--- src/rtl/int_to_fp_if.sv ---
// Start/done handshake bundle shared by the integer-to-float converter and its client.
interface int_to_fp_if;
   logic        start;
   logic [31:0] int_in;
   logic        is_signed;
   logic [31:0] result;
   logic        done;
   logic        busy;
   logic        inexact;

   modport master (
      output start, int_in, is_signed,
      input  result, done, busy, inexact
   );

   modport slave (
      input  start, int_in, is_signed,
      output result, done, busy, inexact
   );
endinterface

--- src/rtl/int_to_fp.sv ---
// Multi-cycle 32-bit integer to IEEE 754 single conversion: one-bit-per-cycle
// normalisation followed by a single rounding cycle.
module int_to_fp #(
   parameter int ROUND_NEAREST = 1
) (
   input  logic      clk,
   input  logic      reset,
   int_to_fp_if.slave bus
);

   typedef enum logic [1:0] {IDLE, NORM, ROUND, DONE} state_t;

   state_t      state;
   logic        sign;
   logic [31:0] mag;
   logic [7:0]  exp;

   logic               in_sign;
   logic signed [31:0] operand;
   logic [31:0]        in_mag;

   // Two's complement negate; 0x80000000 maps onto itself, the correct magnitude.
   assign operand = bus.int_in;
   assign in_sign = bus.is_signed & bus.int_in[31];
   assign in_mag  = in_sign ? 32'(-operand) : bus.int_in;

   // mag arrives normalised (bit 31 set); bit 31 is the hidden one.
   function automatic logic [31:0] round_pack(input logic s, input logic [7:0] e,
                                              input logic [31:0] m);
      logic [23:0] man;
      logic [7:0]  e_out;
      logic        guard;
      logic        sticky;
      man    = {1'b0, m[30:8]};
      guard  = m[7];
      sticky = |m[6:0];
      e_out  = e;
      if ((ROUND_NEAREST != 0) && guard && (sticky || m[8]))
         man = man + 24'd1;
      if (man[23]) begin
         man   = 24'd0;
         e_out = e + 8'd1;
      end
      return {s, e_out, man[22:0]};
   endfunction

   always_ff @(posedge clk or posedge reset) begin
      if (reset) begin
         state       <= IDLE;
         sign        <= 1'b0;
         mag         <= 32'd0;
         exp         <= 8'd0;
         bus.result  <= 32'd0;
         bus.done    <= 1'b0;
         bus.busy    <= 1'b0;
         bus.inexact <= 1'b0;
      end else begin
         case (state)
            IDLE: begin
               bus.done <= 1'b0;
               if (bus.start) begin
                  sign <= in_sign;
                  mag  <= in_mag;
                  exp  <= 8'd158;
                  if (in_mag == 32'd0) begin
                     bus.result  <= 32'd0;
                     bus.inexact <= 1'b0;
                     bus.done    <= 1'b1;
                     state       <= DONE;
                  end else begin
                     bus.busy <= 1'b1;
                     state    <= NORM;
                  end
               end
            end
            NORM: begin
               if (mag[31]) begin
                  state <= ROUND;
               end else begin
                  mag <= mag << 1;
                  exp <= exp - 8'd1;
               end
            end
            ROUND: begin
               bus.result  <= round_pack(sign, exp, mag);
               bus.inexact <= |mag[7:0];
               bus.done    <= 1'b1;
               bus.busy    <= 1'b0;
               state       <= DONE;
            end
            DONE: begin
               // Level handshake: a held start never retriggers a conversion.
               if (!bus.start) begin
                  bus.done <= 1'b0;
                  state    <= IDLE;
               end
            end
            default: state <= IDLE;
         endcase
      end
   end

endmodule

--- src/flat_wrapper.sv ---
// flat-port wrapper written by rule: the top's interface ports become plain ports
module int_to_fp_flat 
#(
   parameter int ROUND_NEAREST = 1
)
  (clk, reset, bus_start, bus_int_in, bus_is_signed, bus_result, bus_done, bus_busy, bus_inexact);
  int_to_fp_if bus_i ();
  input  logic clk;
  input  logic reset;
  input wire logic [$bits(bus_i.start)-1:0] bus_start;
  input wire logic [$bits(bus_i.int_in)-1:0] bus_int_in;
  input wire logic [$bits(bus_i.is_signed)-1:0] bus_is_signed;
  output wire logic [$bits(bus_i.result)-1:0] bus_result;
  output wire logic [$bits(bus_i.done)-1:0] bus_done;
  output wire logic [$bits(bus_i.busy)-1:0] bus_busy;
  output wire logic [$bits(bus_i.inexact)-1:0] bus_inexact;
  assign bus_i.start = bus_start;
  assign bus_i.int_in = bus_int_in;
  assign bus_i.is_signed = bus_is_signed;
  assign bus_result = bus_i.result;
  assign bus_done = bus_i.done;
  assign bus_busy = bus_i.busy;
  assign bus_inexact = bus_i.inexact;
  int_to_fp #(.ROUND_NEAREST(ROUND_NEAREST)) u_core (.clk(clk), .reset(reset), .bus(bus_i));
endmodule
--- config.mk ---
export PLATFORM = asap7
export DESIGN_NAME = int_to_fp_flat
export DESIGN_NICKNAME = d
export VERILOG_FILES = /design/src/rtl/int_to_fp_if.sv /design/src/rtl/int_to_fp.sv /design/src/flat_wrapper.sv
export SDC_FILE = /design/constraint.sdc
export NUM_CORES = 1
export LEC_CHECK = 0
export BUFFER_PORTS_ARGS = -buffer_cell BUFx2_ASAP7_75t_R
export CAP_MARGIN = 20
export CORE_MARGIN = 0.75
export CORE_UTILIZATION = 55
export CORNER = WC
export DETAILED_ROUTE_END_ITERATION = 12
export GPL_ROUTABILITY_DRIVEN = 0
export HOLD_SLACK_MARGIN = 6.0
export PLACE_DENSITY = 0.77
export SYNTH_ARGS = -nofsm -noshare
export SYNTH_HDL_FRONTEND = slang
export SYNTH_SLANG_ARGS = --single-unit
export TNS_END_PERCENT = 30
--- constraint.sdc ---
# times in ps, capacitances in fF
create_clock -name clk -period 820 [get_ports clk]
set_input_delay 123 -clock clk [delete_from_list [all_inputs] [get_ports clk]]
set_output_delay 123 -clock clk [all_outputs]
set_load 0.5 [all_outputs]
==> impl_results.md, run 1 <==
- RSZ-0062 raised after global routing: false
- Share of cells above drive strength 1: 0.328
- Initial DRT Pass Iterations: 4
- Post-Synthesis Cells: ~580
- Vias post-DR: between 5000 and 6000
- Clock skew: roughly 7.3 ps
- FF-to-FF End: u_core.bus.result[30]
- Crit Path Category: flop to flop
- Finish-stage setup viols: 0
- Clk Latency, worst-skew pair: around 95 ps
- Slew headroom: 0.143
- WP data arrival: between 700 and 800 ps
- Register area share after synthesis: 0.362
- Routed wl M4: 158 um
- Fillcell total: 762
- Xor/xnor cell area share of the yosys netlist: 0.0903
- Num CTS Buffers: 9
- Synthesized area: between 80 and 90 um^2
- Initial Util: 0.566
- P&R area growth vs syn: 12.2%
- # DRC: 0
- Post-Route Setup TNS: 0 ps
- HPWL after DPL: 1230 um
- Final worst-path cycle share: 0.836
- Max-cap violations: 0
- Mapped Avg Cell Area: around 0.14 um^2
- Worst hold path type: primary input to async pin
- Multi-input logic area: 46.4 um^2
- Worst r2r path cells: 7
- Worst Tran Pin Value: between 200 and 300 ps
- I/O pins: 71
- Leak Pwr: just over 800 nW
- Most frequent cells in the layout: BUFx2 (78), DFFASRHQNx1 (78), TIEHIx1 (78)
- PortBufs: 70
- Simple-Gate Fraction of Synth Area: 0.200
- Status: finished clean
- Share of the synthesized area in the top cell type: 0.362
- R2r setup slk: 134 ps
- Synth Warn #: 1
- Yosys cell types: 35
- Post-route ant nets: 0
- Number of diodes: 0
- Clock sinks: 78
- M3 WL: approximately 830 um
- Top post-synthesis cells by area: DFFASRHQNx1 (36%), OAI21x1 (6.4%), XOR2x2 (4.9%), NAND2x1 (4.6%), XNOR2x2 (4.1%)
- Hold-fix buffers at CTS: 0
- Total grt overflow: 0
- Routed length per placed instance: between 2 and 2.5 um
- Area leader, netlist: DFFASRHQNx1
- Adder and majority gate portion of the synthesized area: 0
- Worst reg2reg path startpoint: u_core.mag[7]
- Largest family of logic cells by synthesized area: compound AO/OA/AOI/OAI gates
- H-tree Lvls: 3
- Post-CTS Setup Inserts: 0
- Deepest clock path buffer count: 2
- Worst EP required: between 800 and 900 ps
- CP Capture Type: flop
- Clk slew on worst S/H paths: around 39 ps
- Die span in y: around 14 um
- Final hold viol count: 0
- Hold WS: between 40 and 50 ps
- Highest metal used: M5
- Site Rows: 44
- Max-slew violation count: 0
- Layout net count: about 740
- Vias in the first global route: between 5000 and 6000
- First-pass GRT wire length: approximately 2600 um
- M2 WL: between 500 and 600 um
- Post-CTS Resized: 0
- Clk root buf: BUFx4
- Fin crit period: 686 ps
- Max Clk Rate: 1.46 GHz
- #FFs+latches synth: about 80
- Chip Width: ~14 um
- CTS tree: done
- Pwr dens: approximately 5500 nW/um^2
- Die area: 187 um^2
- Compound-Gate Fraction of Synth Area: 0.277
- Pin count of the biggest net entering global routing: between 50 and 60
- Reg area: between 20 and 30 um^2
- Post-Route WL: about 1600 um
- Gr usage total: 0.106
- Detailed Route Iter0 Violations: ~120
- Startpoint Class: flop
- Core Box Area: 144 um^2
- Maximum vdd drop: between 0.0015 and 0.002 V
- Crit Path Max Fanout: 8
- DR vias/cell: around 7.5
[routing by layer]
| metal | up-vias | track usage |
|---|---|---|
| M7 | - | 0 |
| M4 | 36 | 0.0186 |
| M3 | 396 | 0.219 |
| M2 | 3312 | 0.252 |
| M6 | 0 | 0 |
| M5 | 0 | 0.0267 |
| M1 | 2221 | - |
[worst max-delay path, cell delays in order (launching register included)]
cell and delay [ps]:
DFFASRHQNx1 143, OR5x1 114, OR2x6 63, OR4x1 84
OR4x1 105, OR4x1 68, OA211x2 60, OAI21x1 13
[worst max-delay path by stage]
stage | slack [ps] | start | cells past startpoint | endpoint
6_report | 134 | u_core.mag[7] | 7 | u_core.bus.result[30]
5_1_grt | 115 | u_core.mag[7] | 7 | u_core.bus.result[30]
4_1_cts | 139 | u_core.mag[7] | 7 | u_core.bus.result[30]
3_5_place_dp | 108 | bus_int_in[2] | 9 | u_core.bus.result[16]
3_3_place_gp | 118 | bus_int_in[2] | 9 | u_core.bus.result[19]
2_1_floorplan | 195 | bus_int_in[2] | 10 | u_core.state[1]
[kinds of logic (layout without fill, tap and decap cells)]
kind of cell | Yosys count | in the layout
xor gates and xnor gates | 46 | 46
DFF | 78 | 78
AOI/OAI and AO/OA | 186 | 186
other | 1 | 78
and+or+nand+nor | 173 | 173
buffers and inverters | 95 | 147
[final cells by class]
| type | instances | share of cell area |
|---|---|---|
| clock buffer | 12 | 0.0149 |
| clock inverter | 4 | 0.00382 |
| inverter | 53 | 0.0258 |
| multi-input combinational | 405 | 0.506 |
| sequential | 78 | 0.322 |
| tap | 88 | 0.0280 |
| tie | 78 | 0.0372 |
| timing repair buffer | 78 | 0.0622 |
[synth_stat cells, drive strengths merged]
library cell	instances
DFFASRHQN	78
INV	53
OAI21	45
NAND2	43
BUF	42
AO21	37
OR3	28
OA21	26
XOR2	25
OR4	24
XNOR2	21
OR2	20
AND2	19
OAI22	17
OA22	16
AOI22	13
AND3	10
OR5	9
AND4	7
AO22	7
NOR2	6
OA31	6
AO32	5
AOI21	5
AND5	3
AO221	3
AOI211	3
NOR3	3
OA211	2
AO31	1
NAND3	1
TIEHI	1
[sequential cells by signal, indices dropped and copies added, names as in the netlist]
signal	count
u_core.bus.done	1
u_core.bus.result	32
u_core.sign	1
u_core.bus.inexact	1
u_core.mag	32
u_core.exp	8
u_core.bus.busy	1
u_core.state	2
[through the flow]
step                      cell area [um^2]  cells  setup slack (ps)   util  total power, W
after floorplan                       85.1    656               195      -        0.000405
after global placement                90.0    780               118  0.623        0.000446
after detailed placement              90.0    780               108  0.623        0.000452
after CTS                             91.7    796               139  0.635        0.000508
after global routing                  91.7    796               115  0.635        0.000528
final                                 91.7    796               134  0.635        0.000507
[where the power goes]
group,internal (W),total (W),switching (W)
combinational,0.000131,0.000266,0.000134
clock,0.0000256,0.0000573,0.0000317
sequential,0.000146,0.000184,0.0000372
total,0.000303,0.000507,0.000203
No activity file was read; power rests on OpenSTA's default activity.
==> inputs of run 2 (changes only) <==
--- a/config.mk
+++ b/config.mk
@@ -8,12 +8,12 @@
 export BUFFER_PORTS_ARGS = -buffer_cell BUFx2_ASAP7_75t_R
 export CAP_MARGIN = 20
 export CORE_MARGIN = 0.75
-export CORE_UTILIZATION = 55
+export CORE_UTILIZATION = 54
 export CORNER = WC
 export DETAILED_ROUTE_END_ITERATION = 12
 export GPL_ROUTABILITY_DRIVEN = 0
 export HOLD_SLACK_MARGIN = 6.0
-export PLACE_DENSITY = 0.77
+export PLACE_DENSITY = 0.79
 export SYNTH_ARGS = -nofsm -noshare
 export SYNTH_HDL_FRONTEND = slang
 export SYNTH_SLANG_ARGS = --single-unit
==> constraint.sdc (replaced) <==
# times in ps, capacitances in fF
create_clock -name clk -period 560 [get_ports clk]
set_input_delay 84 -clock clk [delete_from_list [all_inputs] [get_ports clk]]
set_output_delay 84 -clock clk [all_outputs]
set_load 0.5 [all_outputs]
==> impl_results.md, run 2 (same netlist as run 1, synthesis figures left out) <==
- Worst EP required: 622 ps (-261 ps)
- CTS tree: done
- Max-slew violation count: 0 (unchanged)
- Max Clk Rate: 1.83 GHz (+25%)
- Hold-fix buffers at CTS: 0 (unchanged)
- Layout net count: 823 (+11%)
- P&R area growth vs syn: 20.5%
- M2 WL: 583 um (-1.9%)
- Initial Util: 0.549 (-0.0175)
- Leak Pwr: 922 nW (+13%)
- Num CTS Buffers: 9 (unchanged)
- Maximum vdd drop: 0.00245 V (+24%)
- Worst hold path type: primary input to async pin
- Number of diodes: 0 (unchanged)
- Worst r2r path cells: 8 (+1)
- Die area: 190 um^2 (+1.6%)
- Routed length per placed instance: 1.86 um (-8.5%)
- DR vias/cell: 7.02 (-6.3%)
- Core Box Area: 149 um^2 (+3.2%)
- Worst reg2reg path startpoint: u_core.mag[10]
- Post-CTS Resized: 0 (unchanged)
- Clk Latency, worst-skew pair: 93 ps (-2 ps)
- Highest metal used: M5
- Place WS: -42.1 ps (-151 ps)
- Post-Route WL: 1640 um (+1.4%)
- Routed wl M4: 147 um (-7.0%)
- Vias in the first global route: 5857 (+7.9%)
- PortBufs: 70 (unchanged)
- Total grt overflow: 0 (unchanged)
- FF-to-FF End: u_core.bus.result[27]
- Most frequent cells in the layout: BUFx2 (149), DFFASRHQNx1 (78), TIEHIx1 (78)
- # DRC: 0 (unchanged)
- Post-CTS Setup Inserts: 0 (unchanged)
- Post-route ant nets: 0 (unchanged)
- HPWL after DPL: 1310 um (+6.5%)
- Pin count of the biggest net entering global routing: 52 (-7.1%)
- Deepest clock path buffer count: 2 (unchanged)
- Clk root buf: BUFx4
- H-tree Lvls: 3 (unchanged)
- Pwr dens: 7780 nW/um^2 (+41%)
- Initial DRT Pass Iterations: 4 (unchanged)
- WP data arrival: 610 ps (-139 ps)
- Site Rows: 45 (+2.3%)
- RSZ-0062 raised after global routing: false
- Startpoint Class: flop
- Max-cap violations: 0 (unchanged)
- Worst Tran Pin Value: 249 ps (-25.3 ps)
- Share of cells above drive strength 1: 0.400 (+0.0726)
- Vias post-DR: 6192 (+3.8%)
- Fin crit period: 548 ps (-138 ps)
- R2r setup slk: 12 ps (-122 ps)
- Setup crit start: u_core.mag[10]
- Clock skew: 6.75 ps (-0.500 ps)
- Post-Route Setup TNS: 0 ps (unchanged)
- First-pass GRT wire length: 2720 um (+2.8%)
- Clk slew on worst S/H paths: 36 ps (-2 ps)
- Status: finished clean
- Post-layout power: 0.000766 W (+51%)
- Fillcell total: 751 (-1.4%)
- Most common cell after layout, fill and taps aside: BUFx2
- Crit Path Category: flop to flop
- Chip Width: 13.8 um (+0.82%)
- Setup ws final: 12.3 ps (-122 ps)
- Final worst-path cycle share: 0.978 (+0.142)
- Slew headroom: 0.223 (+0.0791)
- Finished Cell Area: 98.5 um^2 (+7.4%)
- Die span in y: 13.8 um (+0.82%)
- CP Capture Type: flop
- Finish-stage setup viols: 0 (unchanged)
- I/O pins: 71 (unchanged)
- DP Area: 96.6 um^2 (+7.4%)
- Crit Path Max Fanout: 7 (-1)
- Clock sinks: 78 (unchanged)
- Final hold viol count: 0 (unchanged)
- M3 WL: 882 um (+5.8%)
- Top flop regs: u_core.bus.result: 32 flops, u_core.mag: 32 flops, u_core.exp: 8 flops
- Detailed Route Iter0 Violations: 100 (-19%)
- Gr usage total: 0.107 (+0.00104)
-- run 2: changes by cell type in the layout (fill, tap and decap cells not counted), moves of 2 or more --
| cell | previous run | this run |
|---|---|---|
| BUFx3 | 1 | 11 |
| BUFx10 | 1 | 3 |
| BUFx2 | 78 | 149 |
| BUFx6f | 0 | 2 |
| INVx3 | 2 | 4 |
-- run 2: final cells by class --
type / count / area (um^2) / share of cell area
clock buffers: 12 / 1.53 / 0.0155
clock inverters: 4 / 0.306 / 0.00311
inverters: 53 / 2.36 / 0.0240
multi-input cells: 405 / 46.5 / 0.473
flip-flops and latches: 78 / 29.6 / 0.300
well taps: 90 / 2.62 / 0.0267
tie cells: 78 / 3.41 / 0.0347
repair buffers: 162 / 12.1 / 0.123
-- run 2: worst max-delay path by stage --
| stage | endpoint | slack, ps |
|---|---|---|
| CTS | u_core.bus.result[27] | 0.1 |
| finish | u_core.bus.result[27] | 12 |
| detailed placement | u_core.bus.result[22] | -42 |
| global placement | u_core.bus.result[29] | -32 |
| floorplan | u_core.bus.result[30] | -55 |
| global route | u_core.bus.result[27] | 4 |
-- run 2: through the flow --
step | hold slack (ps) | util | cells
after global placement | 100 | 0.649 | 866
after CTS | 45.0 | 0.661 | 882
after global routing | 41.5 | 0.661 | 882
after detailed placement | 103 | 0.649 | 866
after floorplan | 93.1 | - | 656
final | 39.8 | 0.661 | 882
-- run 2: worst max-delay path, stage by stage, from the launching register on --
cell         delay [ps]
DFFASRHQNx1          98
OR5x1                86
OR2x6                51
OR4x1                73
OR4x1                69
BUFx3                44
XOR2x2               55
AOI22x1              20
OAI21x1              19
-- run 2: where the power goes --
part / leakage, nW / internal (W) / switching [W]
registers: 187 / 0.000214 / 0.0000364
clock network: 32.2 / 0.0000426 / 0.0000444
logic: 702 / 0.000207 / 0.000221
total: 922 / 0.000464 / 0.000301
-- run 2: layer usage --
metal / vias to the layer above / track usage
M7: - / 0
M6: 0 / 0
M5: 0 / 0.0210
M4: 34 / 0.0234
M3: 363 / 0.233
M2: 3406 / 0.243
M1: 2389 / -
==> inputs of run 3 (changes only) <==
--- a/config.mk
+++ b/config.mk
@@ -13,7 +13,7 @@
 export DETAILED_ROUTE_END_ITERATION = 12
 export GPL_ROUTABILITY_DRIVEN = 0
 export HOLD_SLACK_MARGIN = 6.0
-export PLACE_DENSITY = 0.79
+export PLACE_DENSITY = 0.78
 export SYNTH_ARGS = -nofsm -noshare
 export SYNTH_HDL_FRONTEND = slang
 export SYNTH_SLANG_ARGS = --single-unit
==> impl_results.md, run 3 (same netlist as run 1, synthesis figures left out) <==
- Status: finished clean
- Clock Power Share: 0.102 (-0.012)
- Number of diodes: 0 (unchanged)
- Routed length per placed instance: 1.86 um (+0.18%)
- Pwr dens: 7710 nW/um^2 (-0.88%)
- Crit path buf inv count: 1 (unchanged)
- Initial DRT Pass Iterations: 4 (unchanged)
- First-pass GRT wire length: 2710 um (-0.40%)
- Gr usage total: 0.108 (+0.000762)
- Worst hold path type: primary input to async pin
- CTS tree: done
- Sequential share of power: 0.330 (+0.003)
- Crit path cell chain: OR5x1 > OR2x6 > OR4x1 > OR4x1 > BUFx3 > XOR2x2 > AOI22x1 > OAI21x1
- Deepest clock path buffer count: 2 (unchanged)
- Final hold viol count: 0 (unchanged)
- Crit Path Category: flop to flop
- Placed Instances: 868 (+0.23%)
- P_int: 0.000458 W (-1.3%)
- Leak Pwr: 919 nW (-0.28%)
- HPWL after DPL: 1320 um (+1.2%)
- Crit-path max cell delay: 97 ps (about the same)
- Share of cells above drive strength 1: 0.400 (unchanged)
- Clk Latency, worst-skew pair: 94 ps (about the same)
- Final worst-path cycle share: 0.975 (-0.00355)
- Post-Route WL: 1640 um (+0.18%)
- Non-Filler Instances: 882 (unchanged)
- Switching share of total power: 0.395 (+0.00139)
- Post-CTS Setup Inserts: 0 (unchanged)
- Fin crit period: 546 ps (-1.99 ps)
- Place WS: -41.2 ps (+0.900 ps)
- Post-route ant nets: 0 (unchanged)
- RSZ-0062 raised after global routing: false
- Vias post-DR: 6251 (+0.95%)
- Clk slew on worst S/H paths: 36 ps (about the same)
- Layout net count: 825 (+0.24%)
- Cell repeated most along the worst path: OR4x1
- M2 WL: 586 um (+0.51%)
- Most common cell after layout, fill and taps aside: BUFx2
- Worst Tran Pin Value: 275 ps (+26.4 ps)
- FF-to-FF End: u_core.bus.result[27]
- Die span in y: 13.8 um (unchanged)
- Worst r2r path cells: 8 (unchanged)
- Worst EP required: 624 ps (+2 ps)
- Site Rows: 45 (unchanged)
- Num CTS Buffers: 9 (unchanged)
- Max Clk Rate: 1.83 GHz (+0.36%)
- Worst reg2reg path startpoint: u_core.mag[11]
- CP top delay family: simple AND/OR/NAND/NOR gates
- Hold WS: 44.9 ps (+5.17 ps)
- Slowest CP cell: DFFASRHQNx1
- CP Capture Type: flop
- DR vias/cell: 7.09 (+0.95%)
- Max-cap violations: 0 (unchanged)
- WP data arrival: 610 ps (about the same)
- Max-slew violation count: 0 (unchanged)
- P&R area growth vs syn: 20.3%
- Core Box Area: 149 um^2 (unchanged)
- Maximum vdd drop: 0.00259 V (+5.9%)
- Crit Path Max Fanout: 7 (unchanged)
- Chip Width: 13.8 um (unchanged)
- Combinational share of power: 0.568 (+0.009)
- Highest metal used: M5
- # DRC: 0 (unchanged)
- Cell depth of the worst setup path: 8 (unchanged)
- Initial Util: 0.549 (unchanged)
- Total grt overflow: 0 (unchanged)
- Top flop regs: u_core.bus.result: 32 flops, u_core.mag: 32 flops, u_core.exp: 8 flops
- I/O pins: 71 (unchanged)
- Most frequent cells in the layout: BUFx2 (155), DFFASRHQNx1 (78), TIEHIx1 (78)
- Routed wl M4: 158 um (+7.5%)
- Net Sw Power: 0.000299 W (-0.69%)
- H-tree Lvls: 3 (unchanged)
- Slew headroom: 0.140 (-0.0825)
- Clock skew: 7.12 ps (+0.372 ps)
- R2r setup slk: 14 ps (+2 ps)
- Setup crit start: u_core.mag[11]
- Pin count of the biggest net entering global routing: 54 (+3.8%)
- Startpoint Class: flop
- M3 WL: 870 um (-1.4%)
- Clock sinks: 78 (unchanged)
- Finish-stage setup viols: 0 (unchanged)
- Setup ws final: 14.3 ps (+1.99 ps)
- Vias in the first global route: 5842 (-0.26%)
- Clk root buf: BUFx4
- Crit path to: u_core.bus.result[27]
- Detailed Route Iter0 Violations: 105 (+5.0%)
- PortBufs: 70 (unchanged)
- Die area: 190 um^2 (unchanged)
## run 3: cell count changes in the layout (fill, tap and decap cells not counted), sizes merged
cell / previous run / this run
BUF: 174 / 175
INV: 57 / 56
## run 3: final cells by class
type                            instances  area, um^2
Fill cell                             772        50.6
Clock inverter                          3       0.233
Sequential cell                        78        29.6
Inverter                               53        2.36
Timing Repair Buffer                  164        12.3
Clock buffer                           11        1.30
Tap cell                               90        2.62
Multi-Input combinational cell        405        46.5
Tie cell                               78        3.41
## run 3: power by group through the flow
stage	logic (W)	registers, W	clock network (W)
finish	0.000431	0.000250	0.0000776
global route	0.000453	0.000253	0.0000822
CTS	0.000431	0.000250	0.0000778
detailed placement	0.000431	0.000253	0
global placement	0.000423	0.000252	0
floorplan	0.000337	0.000255	0
## run 3: through the flow
stage | power (W) | utilization | instance area (um^2) | setup TNS, ps
5_1_grt | 0.000789 | 0.660 | 98.3 | 0
3_3_place_gp | 0.000675 | 0.650 | 96.8 | -969
4_1_cts | 0.000759 | 0.660 | 98.3 | 0
6_report | 0.000758 | 0.660 | 98.3 | 0
3_5_place_dp | 0.000684 | 0.650 | 96.8 | -1152
2_1_floorplan | 0.000592 | - | 85.3 | -229
## run 3: how the worst min path moves through the flow
stage,to,slack (ps),cells after the start
after floorplan,u_core.bus.busy,93,1
after CTS,u_core.bus.result[0],47,2
after detailed placement,u_core.bus.result[13],104,2
after global placement,u_core.mag[31],101,1
final,u_core.bus.result[30],45,2
after global routing,u_core.bus.result[0],45,2
## run 3: what timing repair did
item                       in CTS  in global routing
setup endpoints to repair       0                  1
hold buffers                    0                  0
gates resized for setup         0                  1
## run 3: per-layer routing
layer | up-vias | GRT usage
M1 | 2391 | -
M2 | 3435 | 0.249
M3 | 389 | 0.230
M4 | 36 | 0.0244
M5 | 0 | 0.0210
M6 | 0 | 0
M7 | - | 0
